This design was run with modified .lib files in place of the original ASAP7 PDK's. Gate delays, capacitances and power were changed (see the excerpt below), so these are not the results of the original ASAP7. The PDK's .lef, .gds and wire RC files are unchanged.

$ cat src/rtl/clk_div_ctrl.sv
// rtl/clk_div_ctrl.sv - run/stop and glitch-free reconfiguration controller for a programmable clock divider
//
// Ports:
//   clk_in      system clock
//   rst         synchronous, active-high reset
//   run         level; 1 = generate clk_out, 0 = stop at the next period boundary
//   cfg_div     requested divisor (period in clk_in cycles)
//   cfg_valid   cfg_div valid
//   cfg_ready   controller can accept a divisor
//   clk_out     divided clock, registered
//   tick        one-cycle pulse on the first clk_in cycle of each clk_out period
//   busy        1 while running
//   div_active  divisor currently in use
//   cfg_err     one-cycle pulse when a divisor < 2 is rejected
module clk_div_ctrl #(
    parameter int          CNT_W       = 16,
    parameter int unsigned DEFAULT_DIV = 5
) (
    input  logic             clk_in,
    input  logic             rst,
    input  logic             run,
    input  logic [CNT_W-1:0] cfg_div,
    input  logic             cfg_valid,
    output logic             cfg_ready,
    output logic             clk_out,
    output logic             tick,
    output logic             busy,
    output logic [CNT_W-1:0] div_active,
    output logic             cfg_err
);

    typedef enum logic {
        IDLE = 1'b0,
        RUN  = 1'b1
    } state_t;

    state_t           state;
    logic [CNT_W-1:0] count;
    logic [CNT_W-1:0] pend_div;
    logic             pend_valid;

    logic             transfer;
    logic             div_ok;
    logic             boundary;
    logic [CNT_W-1:0] cnt_next;
    logic [CNT_W-1:0] lo_len;

    assign transfer = cfg_valid && cfg_ready;
    assign div_ok   = (cfg_div >= CNT_W'(2));
    assign boundary = (count == div_active - CNT_W'(1));
    assign cnt_next = count + CNT_W'(1);
    // Odd divisors put the extra cycle in the low phase.
    assign lo_len   = div_active - (div_active >> 1);

    always_ff @(posedge clk_in) begin
        if (rst) begin
            state      <= IDLE;
            count      <= '0;
            clk_out    <= 1'b0;
            tick       <= 1'b0;
            busy       <= 1'b0;
            cfg_err    <= 1'b0;
            cfg_ready  <= 1'b1;
            div_active <= CNT_W'(DEFAULT_DIV);
            pend_div   <= '0;
            pend_valid <= 1'b0;
        end else begin
            cfg_err <= transfer && !div_ok;
            tick    <= 1'b0;

            case (state)
                IDLE: begin
                    count   <= '0;
                    clk_out <= 1'b0;
                    busy    <= 1'b0;
                    // A divisor captured in the very cycle the block stopped
                    // has no boundary left to wait for, so take it here.
                    if (pend_valid) begin
                        div_active <= pend_div;
                        pend_valid <= 1'b0;
                        cfg_ready  <= 1'b1;
                    end else if (transfer && div_ok) begin
                        div_active <= cfg_div;
                    end
                    if (run) begin
                        state <= RUN;
                        tick  <= 1'b1;
                        busy  <= 1'b1;
                    end
                end

                RUN: begin
                    if (boundary) begin
                        count   <= '0;
                        clk_out <= 1'b0;
                        if (pend_valid) begin
                            div_active <= pend_div;
                            pend_valid <= 1'b0;
                            cfg_ready  <= 1'b1;
                        end
                        if (!run) begin
                            state <= IDLE;
                            busy  <= 1'b0;
                        end else begin
                            tick <= 1'b1;
                        end
                    end else begin
                        count   <= cnt_next;
                        clk_out <= (cnt_next >= lo_len);
                    end
                    // cfg_ready is low while the slot is full, so a capture
                    // never collides with the apply above; a capture on the
                    // boundary cycle therefore waits for the next boundary.
                    if (transfer && div_ok) begin
                        pend_div   <= cfg_div;
                        pend_valid <= 1'b1;
                        cfg_ready  <= 1'b0;
                    end
                end

                default: state <= IDLE;
            endcase
        end
    end

endmodule
$ cat config.mk
export PLATFORM = asap7
export DESIGN_NAME = clk_div_ctrl
export DESIGN_NICKNAME = d
export VERILOG_FILES = /design/src/rtl/clk_div_ctrl.sv
export SDC_FILE = /design/constraint.sdc
export NUM_CORES = 1
export LEC_CHECK = 0
export BUFFER_PORTS_ARGS = -buffer_cell BUFx3_ASAP7_75t_R
export CAP_MARGIN = 5
export CORE_MARGIN = 0.75
export CORE_UTILIZATION = 29
export CORNER = TC
export DETAILED_ROUTE_END_ITERATION = 6
export PLACE_DENSITY = 0.57
export SYNTH_ARGS = -nofsm -noshare
export SYNTH_HDL_FRONTEND = slang
export SYNTH_SLANG_ARGS = --single-unit
export TC_NLDM_LIB_FILES = /design/modified/asap7sc7p5t_AO_RVT_TT_nldm_211120.lib /design/modified/asap7sc7p5t_INVBUF_RVT_TT_nldm_220122.lib /design/modified/asap7sc7p5t_OA_RVT_TT_nldm_211120.lib /design/modified/asap7sc7p5t_SIMPLE_RVT_TT_nldm_211120.lib /design/modified/asap7sc7p5t_SEQ_RVT_TT_nldm_220123.lib
$ cat constraint.sdc
# times in ps, capacitances in fF
create_clock -name clk_in -period 1170 [get_ports clk_in]
set_clock_uncertainty 20 [all_clocks]
set_input_delay 234 -clock clk_in [delete_from_list [all_inputs] [get_ports clk_in]]
set_output_delay 234 -clock clk_in [all_outputs]
set_load 3 [all_outputs]
$ cat asap7_excerpts/config.mk
# Excerpt of asap7/config.mk
# The design's config.mk overrides what is set with ?=.
export DONT_USE_CELLS          = *x1p*_ASAP7* *xp*_ASAP7*
export DONT_USE_CELLS          += SDF* ICG*
export IO_PLACER_H             ?= M4
export IO_PLACER_V             ?= M5
export MIN_ROUTING_LAYER       ?= M2
export MIN_CLK_ROUTING_LAYER   ?= M4
export MAX_ROUTING_LAYER       ?= M7
$ cat asap7_excerpts/tech.lef
# Excerpt of asap7/lef/asap7_tech_1x_201209.lef
LAYER M1
  TYPE ROUTING ;
  DIRECTION VERTICAL ;
  PITCH 0.036 ;
  WIDTH 0.018 ;
END M1
LAYER M2
  TYPE ROUTING ;
  DIRECTION HORIZONTAL ;
  WIDTH 0.018 ;
  PITCH 0.045 0.036 ;
END M2
LAYER M3
  TYPE ROUTING ;
  DIRECTION VERTICAL ;
  PITCH 0.036 ;
  WIDTH 0.018 ;
END M3
LAYER M4
  TYPE ROUTING ;
  DIRECTION HORIZONTAL ;
  PITCH 0.048 ;
  WIDTH 0.024 ;
END M4
LAYER M5
  TYPE ROUTING ;
  DIRECTION VERTICAL ;
  PITCH 0.048 ;
  WIDTH 0.024 ;
END M5
LAYER M6
  TYPE ROUTING ;
  DIRECTION HORIZONTAL ;
  PITCH 0.064 ;
  WIDTH 0.032 ;
END M6
LAYER M7
  TYPE ROUTING ;
  DIRECTION VERTICAL ;
  PITCH 0.064 ;
  WIDTH 0.032 ;
  TYPE ROUTING ;
  DIRECTION VERTICAL ;
END M7
# Excerpt of asap7/lef/asap7sc7p5t_28_R_1x_220121a.lef
SITE asap7sc7p5t
  CLASS CORE ;
  SIZE 0.054 BY 0.270 ;
END asap7sc7p5t
$ cat asap7_excerpts/setRC.tcl
# Excerpt of asap7/setRC.tcl
# kohm/um and fF/um, for estimates until the routed wires are extracted.
set_layer_rc -layer M2 -resistance 4.62311E-02 -capacitance 1.84542E-01
set_layer_rc -layer M3 -resistance 3.63251E-02 -capacitance 1.53955E-01
set_layer_rc -layer M4 -resistance 2.03083E-02 -capacitance 1.89434E-01
set_layer_rc -layer M5 -resistance 1.93005E-02 -capacitance 1.71593E-01
set_layer_rc -layer M6 -resistance 1.18619E-02 -capacitance 1.76146E-01
set_layer_rc -layer M7 -resistance 1.25311E-02 -capacitance 1.47030E-01
set_wire_rc -signal -resistance 3.23151E-02 -capacitance 1.73323E-01
set_wire_rc -clock -resistance 5.13971E-02 -capacitance 1.44549E-01
$ cat asap7_excerpts/modified/cells.lib
/* modified .lib (not the original values) */
/* Excerpt of the modified library that the flow read. It holds, for a selection of cell families,
   the type with the most total area after synthesis (run 1). Some cells of the worst setup path
   after layout (run 1) are included. Delay tables are given for some arcs of that path, cut to the
   rows and columns near its slews and loads. Where several tables fit an arc's edges, the slowest
   sets its delay; tables that set no delay on this path are left out. Further tables are examples,
   with their first few index points only. All files have the units and conditions of the first.
   Everything else is left out. */
/* /design/modified/asap7sc7p5t_AO_RVT_TT_nldm_211120.lib (modified) */
library (asap7sc7p5t_AO_RVT_TT_nldm_211120) {
  delay_model : table_lookup;
  capacitive_load_unit (1,ff);
  leakage_power_unit : "1pW";
  time_unit : "1ps";
  voltage_unit : "1V";
  nom_voltage : 0.7;
  lu_table_template (delay_template_7x7_x1) {
    variable_1 : input_net_transition;
    variable_2 : total_output_net_capacitance;
  }
  cell (AO21x1_ASAP7_75t_R) {
    area : 0.08748;
    leakage_power () {
      value : 144.386;
    }
    pin (Y) {
      direction : output;
      function : "(A1 * A2) + (B)";
    }
    pin (A1) {
      direction : input;
      capacitance : 0.745074;
      rise_capacitance : 0.745074;
      fall_capacitance : 0.733622;
    }
    pin (A2) {
      direction : input;
      capacitance : 0.763827;
      rise_capacitance : 0.763827;
      fall_capacitance : 0.763277;
    }
    pin (B) {
      direction : input;
      capacitance : 0.764788;
      rise_capacitance : 0.756443;
      fall_capacitance : 0.764788;
    }
  }
  cell (AO31x2_ASAP7_75t_R) {
    area : 0.23328;
    pin (Y) {
      direction : output;
      function : "(A1 * A2 * A3) + (B)";
      timing () {
        related_pin : "A2";
        timing_sense : positive_unate;
        timing_type : combinational;
        cell_fall (delay_template_7x7_x1) {
          index_1 ("10, 20, 40");
          index_2 ("2.88, 5.76, 11.52");
          values ( \
            "24.799, 30.2996, 40.4572", \
            "27.4568, 32.9658, 43.1335", \
            "31.9661, 37.5897, 47.8119" \
          );
        }
      }
    }
    pin (A1) {
      direction : input;
      capacitance : 1.48413;
      rise_capacitance : 1.46794;
      fall_capacitance : 1.48413;
    }
    pin (A2) {
      direction : input;
      capacitance : 1.38146;
      rise_capacitance : 1.38146;
      fall_capacitance : 1.37885;
    }
    pin (A3) {
      direction : input;
      capacitance : 1.36767;
      rise_capacitance : 1.36767;
      fall_capacitance : 1.36387;
    }
    pin (B) {
      direction : input;
      capacitance : 1.22178;
      rise_capacitance : 1.22178;
      fall_capacitance : 1.22013;
    }
  }
}
/* /design/modified/asap7sc7p5t_INVBUF_RVT_TT_nldm_220122.lib (modified) */
library (asap7sc7p5t_INVBUF_RVT_TT_nldm_211120) {
  lu_table_template (delay_template_7x7_x1) {
    variable_1 : input_net_transition;
    variable_2 : total_output_net_capacitance;
  }
  cell (BUFx2_ASAP7_75t_R) {
    area : 0.0729;
    leakage_power () {
      value : 252.388;
    }
    pin (Y) {
      direction : output;
      function : "A";
      timing () {
        related_pin : "A";
        timing_sense : positive_unate;
        timing_type : combinational;
        cell_rise (delay_template_7x7_x1) {
          index_1 ("5, 10");
          index_2 ("1.44, 2.88");
          values ( \
            "22.6236, 27.053", \
            "24.9984, 29.3348" \
          );
        }
      }
    }
    pin (A) {
      direction : input;
      capacitance : 0.539622;
      rise_capacitance : 0.539622;
      fall_capacitance : 0.539572;
    }
  }
  cell (INVx1_ASAP7_75t_R) {
    area : 0.04374;
    leakage_power () {
      value : 61.9021;
    }
    pin (Y) {
      direction : output;
      function : "!A";
      timing () {
        related_pin : "A";
        timing_sense : negative_unate;
        timing_type : combinational;
        cell_rise (delay_template_7x7_x1) {
          index_1 ("5, 10, 20");
          index_2 ("0.72, 1.44, 2.88");
          values ( \
            "10.9824, 15.6476, 24.765", \
            "13.832, 18.4693, 27.5275", \
            "18.4332, 24.2771, 33.6517" \
          );
        }
      }
    }
    pin (A) {
      direction : input;
      capacitance : 0.731515;
      rise_capacitance : 0.731515;
      fall_capacitance : 0.731183;
    }
  }
}
/* /design/modified/asap7sc7p5t_OA_RVT_TT_nldm_211120.lib (modified) */
library (asap7sc7p5t_OA_RVT_TT_nldm_211120) {
  lu_table_template (delay_template_7x7_x1) {
    variable_1 : input_net_transition;
    variable_2 : total_output_net_capacitance;
  }
  power_lut_template (power_template_7x7_x1) {
    variable_1 : input_transition_time;
    variable_2 : total_output_net_capacitance;
  }
  cell (OA211x2_ASAP7_75t_R) {
    area : 0.11664;
    leakage_power () {
      value : 202.811;
    }
    pin (Y) {
      direction : output;
      function : "(A1 * B * C) + (A2 * B * C)";
      internal_power () {
        related_pin : "C";
        when : "(!A1 * A2 * B)";
        rise_power (power_template_7x7_x1) {
          index_1 ("5, 10");
          index_2 ("1.44, 2.88");
          values ( \
            "0.193398, 0.199751", \
            "0.191372, 0.197868" \
          );
        }
      }
    }
    pin (A1) {
      direction : input;
      capacitance : 0.502735;
      rise_capacitance : 0.497617;
      fall_capacitance : 0.502735;
    }
    pin (A2) {
      direction : input;
      capacitance : 0.532415;
      rise_capacitance : 0.532151;
      fall_capacitance : 0.532415;
    }
    pin (B) {
      direction : input;
      capacitance : 0.405626;
      rise_capacitance : 0.405626;
      fall_capacitance : 0.399175;
    }
    pin (C) {
      direction : input;
      capacitance : 0.416588;
      rise_capacitance : 0.416588;
      fall_capacitance : 0.407732;
    }
  }
  cell (OA21x2_ASAP7_75t_R) {
    area : 0.10206;
    pin (Y) {
      direction : output;
      function : "(A1 * B) + (A2 * B)";
      timing () {
        related_pin : "B";
        timing_sense : positive_unate;
        timing_type : combinational;
        when : "(A1 * !A2)";
        cell_fall (delay_template_7x7_x1) {
          index_1 ("10, 20, 40");
          index_2 ("1.44, 2.88, 5.76, 11.52, 23.04, 46.08, 92.16");
          values ( \
            "29.1878, 33.8442, 41.8824, 56.993, 86.3276, 144.829, 261.522", \
            "34.7997, 39.4561, 47.5257, 62.541, 91.9266, 150.411, 267.178", \
            "44.2954, 49.1289, 57.3414, 72.3693, 101.801, 160.253, 277.045" \
          );
        }
      }
    }
    pin (A1) {
      direction : input;
      capacitance : 0.571325;
      rise_capacitance : 0.563559;
      fall_capacitance : 0.571325;
    }
    pin (A2) {
      direction : input;
      capacitance : 0.602438;
      rise_capacitance : 0.601442;
      fall_capacitance : 0.602438;
    }
    pin (B) {
      direction : input;
      capacitance : 0.589834;
      rise_capacitance : 0.589834;
      fall_capacitance : 0.582064;
    }
  }
  cell (OA222x2_ASAP7_75t_R) {
    area : 0.17496;
    pin (Y) {
      direction : output;
      function : "(A1 * B1 * C1) + (A1 * B1 * C2) + (A1 * B2 * C1) + (A1 * B2 * C2) + (A2 * B1 * C1) + (A2 * B1 * C2) + (A2 * B2 * C1) + (A2 * B2 * C2)";
      timing () {
        related_pin : "C1";
        timing_sense : positive_unate;
        timing_type : combinational;
        when : "(A1 * A2 * !B1 * B2 * !C2)";
        cell_fall (delay_template_7x7_x1) {
          index_1 ("5, 10, 20, 40");
          index_2 ("1.44, 2.88");
          values ( \
            "49.2414, 55.3805", \
            "51.5396, 57.6796", \
            "56.3825, 62.5153", \
            "66.9969, 73.0849" \
          );
        }
      }
    }
    pin (A1) {
      direction : input;
      capacitance : 0.606743;
      rise_capacitance : 0.606622;
      fall_capacitance : 0.606743;
    }
    pin (A2) {
      direction : input;
      capacitance : 0.561793;
      rise_capacitance : 0.554783;
      fall_capacitance : 0.561793;
    }
    pin (B1) {
      direction : input;
      capacitance : 0.560935;
      rise_capacitance : 0.560935;
      fall_capacitance : 0.554293;
    }
    pin (B2) {
      direction : input;
      capacitance : 0.513879;
      rise_capacitance : 0.512925;
      fall_capacitance : 0.513879;
    }
    pin (C1) {
      direction : input;
      capacitance : 0.564936;
      rise_capacitance : 0.564936;
      fall_capacitance : 0.557465;
    }
    pin (C2) {
      direction : input;
      capacitance : 0.530643;
      rise_capacitance : 0.530643;
      fall_capacitance : 0.530258;
    }
  }
}
/* /design/modified/asap7sc7p5t_SIMPLE_RVT_TT_nldm_211120.lib (modified) */
library (asap7sc7p5t_SIMPLE_RVT_TT_nldm_211120) {
  lu_table_template (delay_template_7x7_x1) {
    variable_1 : input_net_transition;
    variable_2 : total_output_net_capacitance;
  }
  power_lut_template (power_template_7x7_x1) {
    variable_1 : input_transition_time;
    variable_2 : total_output_net_capacitance;
  }
  cell (AND2x2_ASAP7_75t_R) {
    area : 0.08748;
    leakage_power () {
      value : 253.138;
    }
    pin (Y) {
      direction : output;
      function : "(A * B)";
    }
    pin (A) {
      direction : input;
      capacitance : 0.734656;
      rise_capacitance : 0.734656;
      fall_capacitance : 0.714557;
    }
    pin (B) {
      direction : input;
      capacitance : 0.800009;
      rise_capacitance : 0.799558;
      fall_capacitance : 0.800009;
    }
  }
  cell (AND4x2_ASAP7_75t_R) {
    area : 0.11664;
    pin (Y) {
      direction : output;
      function : "(A * B * C * D)";
      timing () {
        related_pin : "A";
        timing_sense : positive_unate;
        timing_type : combinational;
        cell_rise (delay_template_7x7_x1) {
          index_1 ("40, 80, 160");
          index_2 ("2.88, 5.76, 11.52");
          values ( \
            "53.5001, 62.2144, 77.0894", \
            "63.8167, 72.7204, 87.7579", \
            "78.8972, 87.7717, 102.811" \
          );
        }
      }
    }
    pin (A) {
      direction : input;
      capacitance : 0.903035;
      rise_capacitance : 0.901564;
      fall_capacitance : 0.903035;
    }
    pin (B) {
      direction : input;
      capacitance : 0.837756;
      rise_capacitance : 0.837756;
      fall_capacitance : 0.821137;
    }
    pin (C) {
      direction : input;
      capacitance : 0.833998;
      rise_capacitance : 0.833998;
      fall_capacitance : 0.81538;
    }
    pin (D) {
      direction : input;
      capacitance : 0.86004;
      rise_capacitance : 0.86004;
      fall_capacitance : 0.840755;
    }
  }
  cell (NAND2x1_ASAP7_75t_R) {
    area : 0.08748;
    leakage_power () {
      value : 171.523;
    }
    pin (Y) {
      direction : output;
      function : "(!A) + (!B)";
      timing () {
        related_pin : "B";
        timing_sense : negative_unate;
        timing_type : combinational;
        cell_fall (delay_template_7x7_x1) {
          index_1 ("20, 40");
          index_2 ("0.72, 1.44");
          values ( \
            "13.7913, 17.6969", \
            "17.42, 22.8139" \
          );
        }
      }
    }
    pin (A) {
      direction : input;
      capacitance : 1.23773;
      rise_capacitance : 1.23773;
      fall_capacitance : 1.19246;
    }
    pin (B) {
      direction : input;
      capacitance : 1.23791;
      rise_capacitance : 1.23605;
      fall_capacitance : 1.23791;
    }
  }
  cell (NOR2x1_ASAP7_75t_R) {
    area : 0.08748;
    leakage_power () {
      value : 143.61;
    }
    pin (Y) {
      direction : output;
      function : "(!A * !B)";
      timing () {
        related_pin : "A";
        timing_sense : negative_unate;
        timing_type : combinational;
        cell_rise (delay_template_7x7_x1) {
          index_1 ("5, 10, 20");
          index_2 ("0.72, 1.44");
          values ( \
            "12.7247, 16.5714", \
            "14.7862, 18.6633", \
            "18.0593, 22.3734" \
          );
        }
      }
    }
    pin (A) {
      direction : input;
      capacitance : 1.12152;
      rise_capacitance : 1.07939;
      fall_capacitance : 1.12152;
    }
    pin (B) {
      direction : input;
      capacitance : 1.13924;
      rise_capacitance : 1.13924;
      fall_capacitance : 1.13648;
    }
  }
  cell (OR3x1_ASAP7_75t_R) {
    area : 0.08748;
    leakage_power () {
      value : 203.5;
    }
    pin (Y) {
      direction : output;
      function : "(A) + (B) + (C)";
      timing () {
        related_pin : "A";
        timing_sense : positive_unate;
        timing_type : combinational;
        cell_rise (delay_template_7x7_x1) {
          index_1 ("5, 10, 20");
          index_2 ("0.72, 1.44, 2.88");
          values ( \
            "12.6395, 15.5467, 21.0717", \
            "14.2314, 17.1332, 22.6668", \
            "16.9626, 19.8714, 25.4112" \
          );
        }
      }
    }
    pin (A) {
      direction : input;
      capacitance : 0.692066;
      rise_capacitance : 0.692066;
      fall_capacitance : 0.689612;
    }
    pin (B) {
      direction : input;
      capacitance : 0.647083;
      rise_capacitance : 0.633839;
      fall_capacitance : 0.647083;
    }
    pin (C) {
      direction : input;
      capacitance : 0.647417;
      rise_capacitance : 0.632938;
      fall_capacitance : 0.647417;
    }
  }
  cell (XNOR2x2_ASAP7_75t_R) {
    area : 0.16038;
    leakage_power () {
      value : 243.633;
    }
    pin (Y) {
      direction : output;
      function : "(A * B) + (!A * !B)";
      timing () {
        related_pin : "A";
        timing_sense : positive_unate;
        timing_type : combinational;
        when : "B";
        cell_rise (delay_template_7x7_x1) {
          index_1 ("5, 10, 20");
          index_2 ("1.44, 2.88, 5.76");
          values ( \
            "23.2379, 27.1596, 33.8944", \
            "24.4631, 28.3843, 35.1205", \
            "26.8487, 30.757, 37.4681" \
          );
        }
      }
      internal_power () {
        related_pin : "B";
        when : "!A";
        rise_power (power_template_7x7_x1) {
          index_1 ("5, 10");
          index_2 ("1.44, 2.88");
          values ( \
            "0.582732, 0.59206", \
            "0.578021, 0.586962" \
          );
        }
      }
    }
    pin (A) {
      direction : input;
      capacitance : 1.17691;
      rise_capacitance : 1.17176;
      fall_capacitance : 1.17691;
    }
    pin (B) {
      direction : input;
      capacitance : 1.13782;
      rise_capacitance : 1.13782;
      fall_capacitance : 1.01128;
    }
  }
}
/* /design/modified/asap7sc7p5t_SEQ_RVT_TT_nldm_220123.lib (modified) */
library (asap7sc7p5t_SEQ_RVT_TT_nldm_220123) {
  lu_table_template (delay_template_7x7) {
    variable_1 : input_net_transition;
    variable_2 : total_output_net_capacitance;
  }
  power_lut_template (passive_power_template_7x1) {
    variable_1 : input_transition_time;
  }
  cell (DFFHQNx1_ASAP7_75t_R) {
    area : 0.2916;
    leakage_power () {
      value : 317.037;
    }
    pin (QN) {
      direction : output;
      function : "IQN";
      timing () {
        related_pin : "CLK";
        timing_sense : non_unate;
        timing_type : rising_edge;
        cell_rise (delay_template_7x7) {
          index_1 ("40, 80, 160");
          index_2 ("11.52, 23.04");
          values ( \
            "131.667, 187.799", \
            "140.808, 196.944", \
            "153.258, 209.423" \
          );
        }
      }
    }
    pin (CLK) {
      direction : input;
      capacitance : 0.52221;
      rise_capacitance : 0.521914;
      fall_capacitance : 0.52221;
      internal_power () {
        when : "(!D * !QN)";
        fall_power (passive_power_template_7x1) {
          index_1 ("5, 10");
          values ( \
            "0.814849, 0.809975" \
          );
        }
      }
    }
    pin (D) {
      direction : input;
      capacitance : 0.614704;
      rise_capacitance : 0.614704;
      fall_capacitance : 0.611277;
    }
    ff (IQN,IQNN) {
      clocked_on : "CLK";
      next_state : "!D";
    }
  }
}
(results with the modified .lib)
; ---- The excerpt's cells in the synthesized netlist (run 1)
[synth_cell_usage]
columns = cell_type, count, area_um2
row1 = DFFHQNx1, 55, 16.038
row2 = XNOR2x2, 26, 4.170
row3 = OA211x2, 34, 3.966
row4 = NAND2x1, 42, 3.674
row5 = OA21x2, 26, 2.654
row6 = NOR2x1, 27, 2.362
row7 = BUFx2, 25, 1.822
row8 = INVx1, 38, 1.662
row9 = AND2x2, 18, 1.575
row10 = OR3x1, 18, 1.575
row11 = AO21x1, 13, 1.137
row12 = AND4x2, 2, 0.233
row13 = AO31x2, 1, 0.233
row14 = OA222x2, 1, 0.175
row15 = other types (22), 97, 12.116
row16 = all cells, 423, 53.392

; ---- Cell delays on the worst setup path of the routed design (run 1)
; With extracted wires. A load is pins plus wire; the timer also models wire resistance, so a delay can differ from the table's value at that load.
[layout_path_start]
path_kind = reg-to-reg
launch_clock_arrival_ps = 84.2
[layout_arcs]
columns = cell_type, arc, edge_in_out, input_wire_delay_ps, in_slew_ps, output_load_fF, cell_delay_ps, out_arrival_ps
row1 = DFFHQNx1, CLK -> QN, rise -> rise, 0.0, 47.0, 11.64, 133.3, 217.5
row2 = AND4x2, A -> Y, rise -> rise, 0.7, 140.6, 9.43, 93.1, 311.2
row3 = AND4x2, A -> Y, rise -> rise, 1.5, 63.4, 4.79, 64.8, 377.5
row4 = NAND2x1, B -> Y, rise -> fall, 1.2, 39.0, 0.83, 18.0, 396.8
row5 = OA21x2, B -> Y, fall -> fall, 0.1, 20.4, 0.78, 32.8, 429.7
row6 = OA222x2, C1 -> Y, fall -> fall, 0.1, 15.5, 1.42, 54.1, 483.9
row7 = AO31x2, A2 -> Y, fall -> fall, 0.1, 22.2, 7.54, 35.4, 519.4
row8 = OA21x2, B -> Y, fall -> fall, 2.6, 35.4, 29.00, 111.6, 633.7
row9 = OA211x2, C -> Y, fall -> fall, 4.2, 173.6, 0.64, 135.1, 773.0
row10 = OA21x2, A2 -> Y, fall -> fall, 0.0, 28.0, 0.77, 45.3, 818.3
[layout_path_end]
arrival_ps = 818.4
required_time_ps = 1238.2
setup_slack_ps = 419.8

(results with the modified .lib)
==> summary.md, run 1 <==
| Metric | Value |
|---|---|
| Share of the synthesized area in the top cell type | `30.0%` |
| Max rail drop VDD | `between 0.8 and 0.9 mV` |
| M3 Wirelength | `475 um` |
| CTS Buffer Depth | `2` |
| Least-Margin Pin Slew | `approximately 220 ps` |
| Port Buf Inserts | `40` |
| Setup crit end kind | `register` |
| HPWL reported at the end of detailed placement | `~730 um` |
| Final period utilization | `64.1%` |
| RSZ-0062 raised after global routing | `false` |
| Mapped Avg Cell Area | `between 0.1 and 0.15 sq um` |
| Yosys cell types | `36` |
| Placed cell area | `~57 sq um` |
| Post_cts resized | `0` |
| Reg2Reg Setup Slack | `around 420 ps` |
| Fillcell total | `just over 800` |
| N_diodes | `0` |
| M4 wire len | `44 um` |
| Relative slew slack | `between 30% and 40%` |
| Area grow syn2layout | `8.49%` |
| FP Rows | `50` |
| Highest Clock Rate | `between 1 and 1.5 GHz` |
| Total GRT Usage | `about 5.3%` |
| Drt pass-1 iters | `4` |
| Chip Width | `15.1 um` |
| Area of the multi-input gates | `between 30 and 40 sq um` |
| Synth Net Count | `approximately 440` |
| Final Core Density | `a little under a third` |
| CORE AREA | `between 150 and 200 sq um` |
| Cell Area, Synth | `around 53 sq um` |
| Die ar. | `approximately 230 sq um` |
| Pwr Density | `approximately 2800 nW/um^2` |
| Synth Flop Type | `DFFHQNx1` |
| Vias in the first global route | `3493` |
| Largest net degree at the start of global routing | `33` |
| CTS root buf | `BUFx4` |
| Area contributors post-synth | `DFFHQNx1 30%, XNOR2x2 7.8%, OA211x2 7.4%` |
| Wire length on M2 | `430 um` |
| CP required | `1238 ps` |
| Routed Wire Length | `a little under 1 mm` |
| Max-slew violations | `0` |
| Clock latency on the worst-skew pair | `approximately 86 ps` |
| Count leader, synth | `DFFHQNx1` |
| Post-route ant nets | `0` |
| Ys async rst share | `0%` |
| Gr ovfl total | `0` |
| Sequential share of the synthesized area | `a little under a third` |
| Share of cells above drive strength 1 | `a little over two fifths` |
| Vias per inst | `between 6 and 7` |
| CTS buffer count | `5` |
| Vias post-DR | `approximately 3.6k` |
| Register area | `between 15 and 20 sq um` |
| # setup viols final | `0` |
| Synthesis-stage register bit count | `between 50 and 60` |
| Yosys warns | `1` |
| CTS H-Tree Depth | `2` |
| Clock-pin transition on the worst setup and hold timing paths | `approximately 47 ps` |
| Avg WL per Cell | `approximately 1.8 um` |
| Layout Nets | `~460` |
| I/O Pins | `41` |
| Die span in y | `15.1 um` |
| Max-cap violations | `0` |
| TritonCTS clock tree | `built` |
| CP max FO | `32` |
| Final Critical Period | `around 750 ps` |
| DRT iter0 DRCs | `about 110` |
| Status | `finished clean` |
| Starting density of the core | `29.2%` |
| Critical Path Source Type | `register` |
| List of most frequent post-synthesis cells | `55 x DFFHQNx1, 42 x NAND2x1, 38 x INVx1` |
| RePlAce Congestion | `0.543` |
| Largest area contributor in the netlist | `DFFHQNx1` |
| TNS Setup | `0 ps` |
| Min-delay worst type | `reg -> reg` |
| First-pass GRT wire length | `~1.6 mm` |
| Gate Count Post-Synth | `~420` |
| CP Class | `reg -> reg` |
| Design area | `around 58 sq um` |
| Final hold violations | `0` |
| CP arrival | `about 800 ps` |
| Postcts setup bufs | `0` |
| Lkg Pwr | `between 70 and 80 nW` |
| Clock sink total | `55` |
| Number of remaining DRC errors | `0` |
| Cts hold-fix bufs | `0` |
==> cells in the final DEF, fill, tap and decap left out, drive strengths merged <==
cell type and count:
AO32 2, INV 40, AND4 11, AND3 12, BUF 48, OA22 2, OR3 18, AND5 2
NOR3 2, OA21 26, AO221 3, NOR2 27, NAND2 42, DFFHQN 55, OA211 34, OR4 9
OR2 11, AO21 13, AOI221 1, AO31 1, AOI22 1, OAI21 8, CKINVDC 1, NAND3 2
AO222 2, OAI22 1, AND2 18, AOI21 4, OR5 2, XOR2 15, XNOR2 26, OA222 1
==> registers in the layout (all words and copies together) (netlist names) <==
name / cells
busy: 1
clk_out: 1
cfg_ready: 1
div_active: 16
count: 16
pend_div: 16
tick: 1
pend_valid: 1
state: 1
cfg_err: 1
==> logic make-up (layout without fill, tap and decap cells) <==
logic type	Yosys count	in the layout	synth area share [%]
compound gates	99	99	21.3
simple gates	156	156	27.3
xor+xnor	41	41	12.3
buf+inv	72	89	9.09
flops	55	55	30.0
==> layout make-up <==
type,instances,share of cell area (%)
clock buffers,5,0.881
clock inverters,3,0.931
inverters,38,2.87
multi-input cells,296,56.1
flip-flops and latches,55,27.7
well taps,100,5.03
repair buffers,43,6.49
==> metal layers <==
layer	vias to the layer above	track usage [%]	share of wire (%)
M1	1473	-	-
M2	2006	12.5	44
M3	136	10.8	49
M4	27	1.22	4.5
M5	0	1.11	1.9
M6	0	0	0
M7	-	0	0
==> critical path: stages, from the launching register on <==
cell and delay, ps:
DFFHQNx1 133, AND4x2 93, AND4x2 65, NAND2x1 18, OA21x2 33, OA222x2 54, AO31x2 35, OA21x2 112
OA211x2 135, OA21x2 45
==> power breakdown <==
group / switching (W) / internal, W / leakage, nW
registers: 0.00000708 / 0.0000849 / 16.8
clock network: 0.0000222 / 0.00000958 / 1.60
logic: 0.0000193 / 0.0000219 / 60.8
==> path summary, 6_finish.rpt <==
check | startpoint | to | cells after the start
max reg2reg | div_active[0] | div_active[14] | 9
min reg2reg | busy | busy | 2
max | div_active[0] | div_active[14] | 9
min | busy | busy | 2
==> stage by stage <==
step / total power (W) / hold slack (ps) / std cells / worst slack, ps
after global placement: 0.000137 / 83.0 / 532 / 431
after floorplan: 0.000132 / 80.8 / 423 / 567
after CTS: 0.000166 / 83.4 / 540 / 422
after detailed placement: 0.000137 / 83.2 / 532 / 423
after global routing: 0.000170 / 87.7 / 540 / 397
final: 0.000165 / 81.9 / 540 / 420
(Power assumes the default switching activity.)
==> inputs of run 2 (changes only) <==
Settings changed: PLACE_DENSITY 0.57 to 0.59.
Clock period 1170 ps to 610 ps, I/O delays scaled along.
(results with the modified .lib)
==> run 2 against run 1 <==
First-iteration DRC count shrank 31%. Combinational power grew 120%. Sequential cell count is the same. Largest power group unchanged. Critical path type unchanged. Setup slack lost 400 ps. Cell count grew 3.9%. Clock-buffer cell count is the same. Sequential power grew 83%. Global-route usage grew 0.098 points. Wire length grew 2.3%. Total power grew 92%.
==> summary.md, run 2 (synthesis gave the netlist of run 1 again) <==
| Metric | Value |
|---|---|
| Post-route ant nets | `0 (unchanged)` |
| Final period utilization | `97.1% (+33 points)` |
| M4 wire len | `60 um (+36%)` |
| Total GRT Usage | `5.42% (+0.098 points)` |
| Reg2reg end | `div_active[6]` |
| TNS Setup | `0 ps (unchanged)` |
| Gr ovfl total | `0 (unchanged)` |
| Critical Path Source Type | `register` |
| Layout Nets | `481 (+4.8%)` |
| Most frequent cells in the layout | `62 x BUFx3, 55 x DFFHQNx1, 42 x NAND2x1` |
| Crit. Startpoint | `div_active[0]` |
| Design area | `59.7 sq um (+3.0%)` |
| Status | `finished clean` |
| Postcts setup bufs | `0 (unchanged)` |
| CP required | `676 ps (-562 ps)` |
| CTS root buf | `BUFx4` |
| Die span in y | `15.1 um (unchanged)` |
| Fillcell total | `839 (+0.96%)` |
| CP max FO | `17 (-47%)` |
| CORE AREA | `183 sq um (unchanged)` |
| Final Core Density | `32.6% (+0.95 points)` |
| Highest Clock Rate | `1.69 GHz (+27%)` |
| Min-delay worst type | `in -> reg` |
| N_diodes | `0 (unchanged)` |
| I/O Pins | `41 (unchanged)` |
| Wire length on M2 | `432 um (+0.47%)` |
| Placed cell area | `58.9 sq um (+3.6%)` |
| Max rail drop VDD | `1.42 mV (+59%)` |
| Largest net degree at the start of global routing | `33 (unchanged)` |
| CP Class | `reg -> reg` |
| # setup viols final | `0 (unchanged)` |
| Most common cell after layout, fill and taps aside | `BUFx3` |
| Clock-pin transition on the worst setup and hold timing paths | `47 ps (about the same)` |
| FP Rows | `50 (unchanged)` |
| CP endpoint | `div_active[6]` |
| M3 Wirelength | `482 um (+1.5%)` |
| First-pass GRT wire length | `1.60 mm (+0.19%)` |
| Largest regs | `count (16), div_active (16), pend_div (16)` |
| CTS Buffer Depth | `2 (unchanged)` |
| Pwr Density | `5330 nW/um^2 (+87%)` |
| TritonCTS clock tree | `built` |
| Critical R2R Launch | `div_active[0]` |
| Number of remaining DRC errors | `0 (unchanged)` |
| Chip Width | `15.1 um (unchanged)` |
| Avg WL per Cell | `1.77 um (-1.6%)` |
| Final Critical Period | `592 ps (-158 ps)` |
| Starting density of the core | `29.2% (unchanged)` |
| Drt pass-1 iters | `3 (-1)` |
| Vias per inst | `6.49 (-3.7%)` |
| RSZ-0062 raised after global routing | `false` |
| Routed Wire Length | `992 um (+2.3%)` |
| Vias post-DR | `3643 (+0.027%)` |
| Max-slew violations | `0 (unchanged)` |
| Die ar. | `227 sq um (unchanged)` |
| Reg2Reg Setup Slack | `18 ps (-402 ps)` |
| Post-route setup slack | `17.6 ps (-402 ps)` |
| Dpl ws | `13.8 ps (-409 ps)` |
| Clock latency on the worst-skew pair | `87 ps (about the same)` |
| Area grow syn2layout | `11.7%` |
| Setup crit end kind | `register` |
| CP arrival | `659 ps (-160 ps)` |
| Max-cap violations | `0 (unchanged)` |
| Least-Margin Pin Slew | `168 ps (-51.8 ps)` |
| Reg2reg path depth | `11 (+2)` |
| Vias in the first global route | `3477 (-0.46%)` |
| RePlAce Congestion | `0.515 (-5.2%)` |
| HPWL reported at the end of detailed placement | `769 um (+5.4%)` |
| Share of cells above drive strength 1 | `45.8% (+2.6 points)` |
| Final hold violations | `0 (unchanged)` |
| DRT iter0 DRCs | `77 (-31%)` |
| Clock sink total | `55 (unchanged)` |
| Port Buf Inserts | `40 (unchanged)` |
| Lkg Pwr | `86.7 nW (+9.5%)` |
| CTS H-Tree Depth | `2 (unchanged)` |
| Relative slew slack | `47.5% (+16 points)` |
| CTS buffer count | `5 (unchanged)` |
| Cts hold-fix bufs | `0 (unchanged)` |
run 2: what timing repair did:
action / 4_1_cts / 5_1_grt
hold endpoints to repair: 0 / 0
endpoints found under the setup margin: 0 / 14
gates resized for setup: 0 / 1
run 2: how the worst min path moves through the flow:
stage          startpoint   endpoint  slack (ps)  cells past startpoint
6_report              run       tick          31                      2
5_1_grt               run       tick          27                      2
4_1_cts               run       tick          30                      2
3_5_place_dp         busy       busy          83                      2
3_3_place_gp         busy       busy          84                      2
2_1_floorplan   count[11]  count[11]          81                      2
run 2: routing by layer:
layer / global-route usage (%) / vias up / share of wire (%)
M5: 1.02 / 0 / 1.7
M6: 0 / 0 / 0
M4: 1.94 / 22 / 6.0
M7: 0 / - / 0
M2: 12.4 / 1968 / 44
M1: - / 1516 / -
M3: 10.8 / 137 / 49
run 2: through the flow:
stage          total power [W]  hold slack, ps  cells
6_report              0.000318            31.2    561
5_1_grt               0.000326            26.7    561
4_1_cts               0.000319            29.7    561
3_5_place_dp          0.000267            83.2    554
3_3_place_gp          0.000267            83.9    554
2_1_floorplan         0.000254            80.8    423
run 2: cell type report:
type | count | area [sq um] | area share [%]
multi-input cells | 296 | 32.5 | 54.5
inverters | 38 | 1.66 | 2.79
repair buffers | 65 | 5.83 | 9.78
clock inverters | 2 | 0.204 | 0.342
flip-flops and latches | 55 | 16.0 | 26.9
clock buffers | 5 | 0.510 | 0.855
well taps | 100 | 2.92 | 4.89
run 2: worst max-delay path: stages (launching register included):
cell and delay, ps:
DFFHQNx1 79, BUFx3 50, NAND2x1 39, XNOR2x2 33, AND3x1 31, AND4x1 37, AND5x1 51, AO31x2 37
OA21x2 72, BUFx4f 66, NOR2x1 26, OA21x2 43
run 2: power breakdown:
part	internal, W	switching (W)	leakage [nW]	total, W
sequential	0.000163	0.00000541	16.8	0.000168
combinational	0.0000457	0.0000463	68.5	0.0000921
clock	0.0000173	0.0000402	1.41	0.0000575
total	0.000226	0.0000919	86.7	0.000318
==> inputs of run 3 (changes only) <==
Settings changed: BUFFER_PORTS_ARGS -buffer_cell BUFx3_ASAP7_75t_R to not set, DONT_BUFFER_PORTS set to 1, PLACE_DENSITY 0.59 to 0.56.
(results with the modified .lib)
==> run 3 against run 2 <==
Total power fell by 1.9%. Final area decreased by 5.2%. Critical path depth unchanged. Critical endpoint unchanged.
==> summary.md, run 3 (synthesis gave the netlist of run 1 again) <==
| Metric | Value |
|---|---|
| Status | `finished clean` |
| Port Buf Inserts | `0 (-100%)` |
| CTS root buf | `BUFx4` |
| Gr ovfl total | `0 (unchanged)` |
| HPWL reported at the end of detailed placement | `765 um (-0.53%)` |
| Max-cap violations | `0 (unchanged)` |
| Largest net degree at the start of global routing | `33 (unchanged)` |
| Clock-pin transition on the worst setup and hold timing paths | `44 ps (-3 ps)` |
| Vias in the first global route | `3253 (-6.4%)` |
| First-pass GRT wire length | `1.57 mm (-1.9%)` |
| Vias per inst | `6.68 (+2.8%)` |
| Least-Margin Pin Slew | `139 ps (-29.3 ps)` |
| CORE AREA | `183 sq um (unchanged)` |
| GRT Max-Usage Layer | `M2` |
| Post-route setup slack | `42.5 ps (+25.0 ps)` |
| Max-slew violations | `0 (unchanged)` |
| Highest Clock Rate | `1.76 GHz (+4.4%)` |
| Fillcell total | `852 (+1.5%)` |
| FP Rows | `50 (unchanged)` |
| Total GRT Usage | `5.40% (-0.021 points)` |
| DRT iter0 DRCs | `55 (-29%)` |
| Clock sink total | `55 (unchanged)` |
| N_diodes | `0 (unchanged)` |
| Pwr Density | `5510 nW/um^2 (+3.5%)` |
| RSZ-0062 raised after global routing | `false` |
| M3 Usage GRT | `10.3% (-0.50 points)` |
| CP arrival | `634 ps (-24 ps)` |
| Setup crit end kind | `register` |
| Die span in y | `15.1 um (unchanged)` |
| # setup viols final | `0 (unchanged)` |
| Avg WL per Cell | `1.86 um (+5.3%)` |
| CTS H-Tree Depth | `2 (unchanged)` |
| Routed Wire Length | `981 um (-1.1%)` |
| Dpl ws | `46.6 ps (+32.8 ps)` |
| Vias post-DR | `3518 (-3.4%)` |
| Final hold violations | `0 (unchanged)` |
| CP Cell Sequence | `BUFx3 -> NAND2x1 -> XNOR2x2 -> AND3x1 -> AND4x1 -> AND5x1 -> AO31x2 -> OA21x2 -> BUFx3 -> NOR2x1 -> OA21x2` |
| TNS Setup | `0 ps (unchanged)` |
| Postcts setup bufs | `0 (unchanged)` |
| GR M4 Demand/Resource | `2.20% (+0.26 points)` |
| Lkg Pwr | `77.1 nW (-11%)` |
| Global Route M2 Usage | `12.5% (+0.069 points)` |
| Critical Path Source Type | `register` |
| Drt pass-1 iters | `3 (unchanged)` |
| Relative slew slack | `56.6% (+9.1 points)` |
| I/O Pins | `41 (unchanged)` |
| Starting density of the core | `29.2% (unchanged)` |
| CP max FO | `18 (+1)` |
| Final period utilization | `93.0% (-4.1 points)` |
| Layout Nets | `446 (-7.3%)` |
| Chip Width | `15.1 um (unchanged)` |
| Most common cell after layout, fill and taps aside | `DFFHQNx1` |
| Crit-path max cell delay | `78 ps (about the same)` |
| Die ar. | `227 sq um (unchanged)` |
| Min-delay worst type | `in -> reg` |
| Number of remaining DRC errors | `0 (unchanged)` |
| TritonCTS clock tree | `built` |
| Slowest cell on crit path | `DFFHQNx1` |
| CTS buffer count | `5 (unchanged)` |
| CTS Buffer Depth | `2 (unchanged)` |
| Share of cells above drive strength 1 | `41.5% (-4.3 points)` |
| Most frequent cells in the layout | `55 x DFFHQNx1, 42 x NAND2x1, 38 x INVx1` |
| Clock latency on the worst-skew pair | `84 ps (-2 ps)` |
| CP required | `677 ps (about the same)` |
| Area of the multi-input gates | `32.5 sq um (unchanged)` |
| Area grow syn2layout | `5.93%` |
| Post-route ant nets | `0 (unchanged)` |
| Final Critical Period | `567 ps (-25.0 ps)` |
| Max rail drop VDD | `1.34 mV (-6.1%)` |
| RePlAce Congestion | `0.525 (+1.9%)` |
| Register area | `16.0 sq um (unchanged)` |
| CP Class | `reg -> reg` |
| Largest regs | `count (16), div_active (16), pend_div (16)` |
==> run 3: changes by cell type in the layout (fill, tap and decap cells not counted) <==
cell,previous run,this run
INVx5,2,1
BUFx2,0,3
INVx3,0,1
BUFx6f,2,1
BUFx3,62,26
==> run 3: what timing repair did <==
action,CTS,global route
gates resized for setup,0,0
hold buffers,1,2
hold endpoints to repair,1,2
==> run 3: per-layer routing <==
layer	wire length, um	vias to the layer above
M1	-	1447
M2	427	1899
M3	456	151
M4	78	21
M5	19	0
M6	0	0
M7	0	-
==> run 3: cell type report <==
| type | count | share of cell area, % |
|---|---|---|
| well taps | 100 | 5.16 |
| multi-input cells | 296 | 57.5 |
| clock inverters | 2 | 0.309 |
| flip-flops and latches | 55 | 28.4 |
| inverters | 38 | 2.94 |
| repair buffers | 30 | 4.67 |
| clock buffers | 6 | 1.11 |
==> run 3: path summary, 6_finish.rpt <==
| check | startpoint | to | slack (ps) | cells after the start |
|---|---|---|---|---|
| worst max-delay path | div_active[0] | div_active[6] | 43 | 11 |
| worst min-delay path | cfg_valid | cfg_err | 6 | 1 |
| worst max register to register | div_active[0] | div_active[6] | 43 | 11 |
| worst min register to register | count[11] | count[11] | 86 | 2 |
==> run 3: worst max-delay path: cells and delay by family, from the launching register on <==
| family | cells | cell delay (ps) |
|---|---|---|
| AO/OA/AOI/OAI | 3 | 138 |
| flip-flops | 1 | 78 |
| XOR/XNOR | 1 | 33 |
| buffers and inverters | 2 | 113 |
| AND/OR/NAND/NOR | 5 | 181 |
==> run 3: power breakdown <==
group          total (W)  switching (W)  leakage, nW  internal, W
combinational  0.0000838      0.0000434         58.7    0.0000404
clock          0.0000593      0.0000394         1.60    0.0000200
sequential      0.000169     0.00000582         16.8     0.000163
total           0.000312      0.0000886         77.1     0.000223
==> run 3: per-stage QoR <==
step	instance area (sq um)	cells	hold slack (ps)	utilization (%)	power (W)
3_3_place_gp	55.5	516	88.0	30.4	0.000259
3_5_place_dp	55.5	516	87.4	30.4	0.000260
4_1_cts	56.4	525	1.88	30.8	0.000313
6_report	56.6	527	5.99	30.9	0.000312
5_1_grt	56.6	527	0.476	30.9	0.000320
2_1_floorplan	53.4	423	80.8	-	0.000254
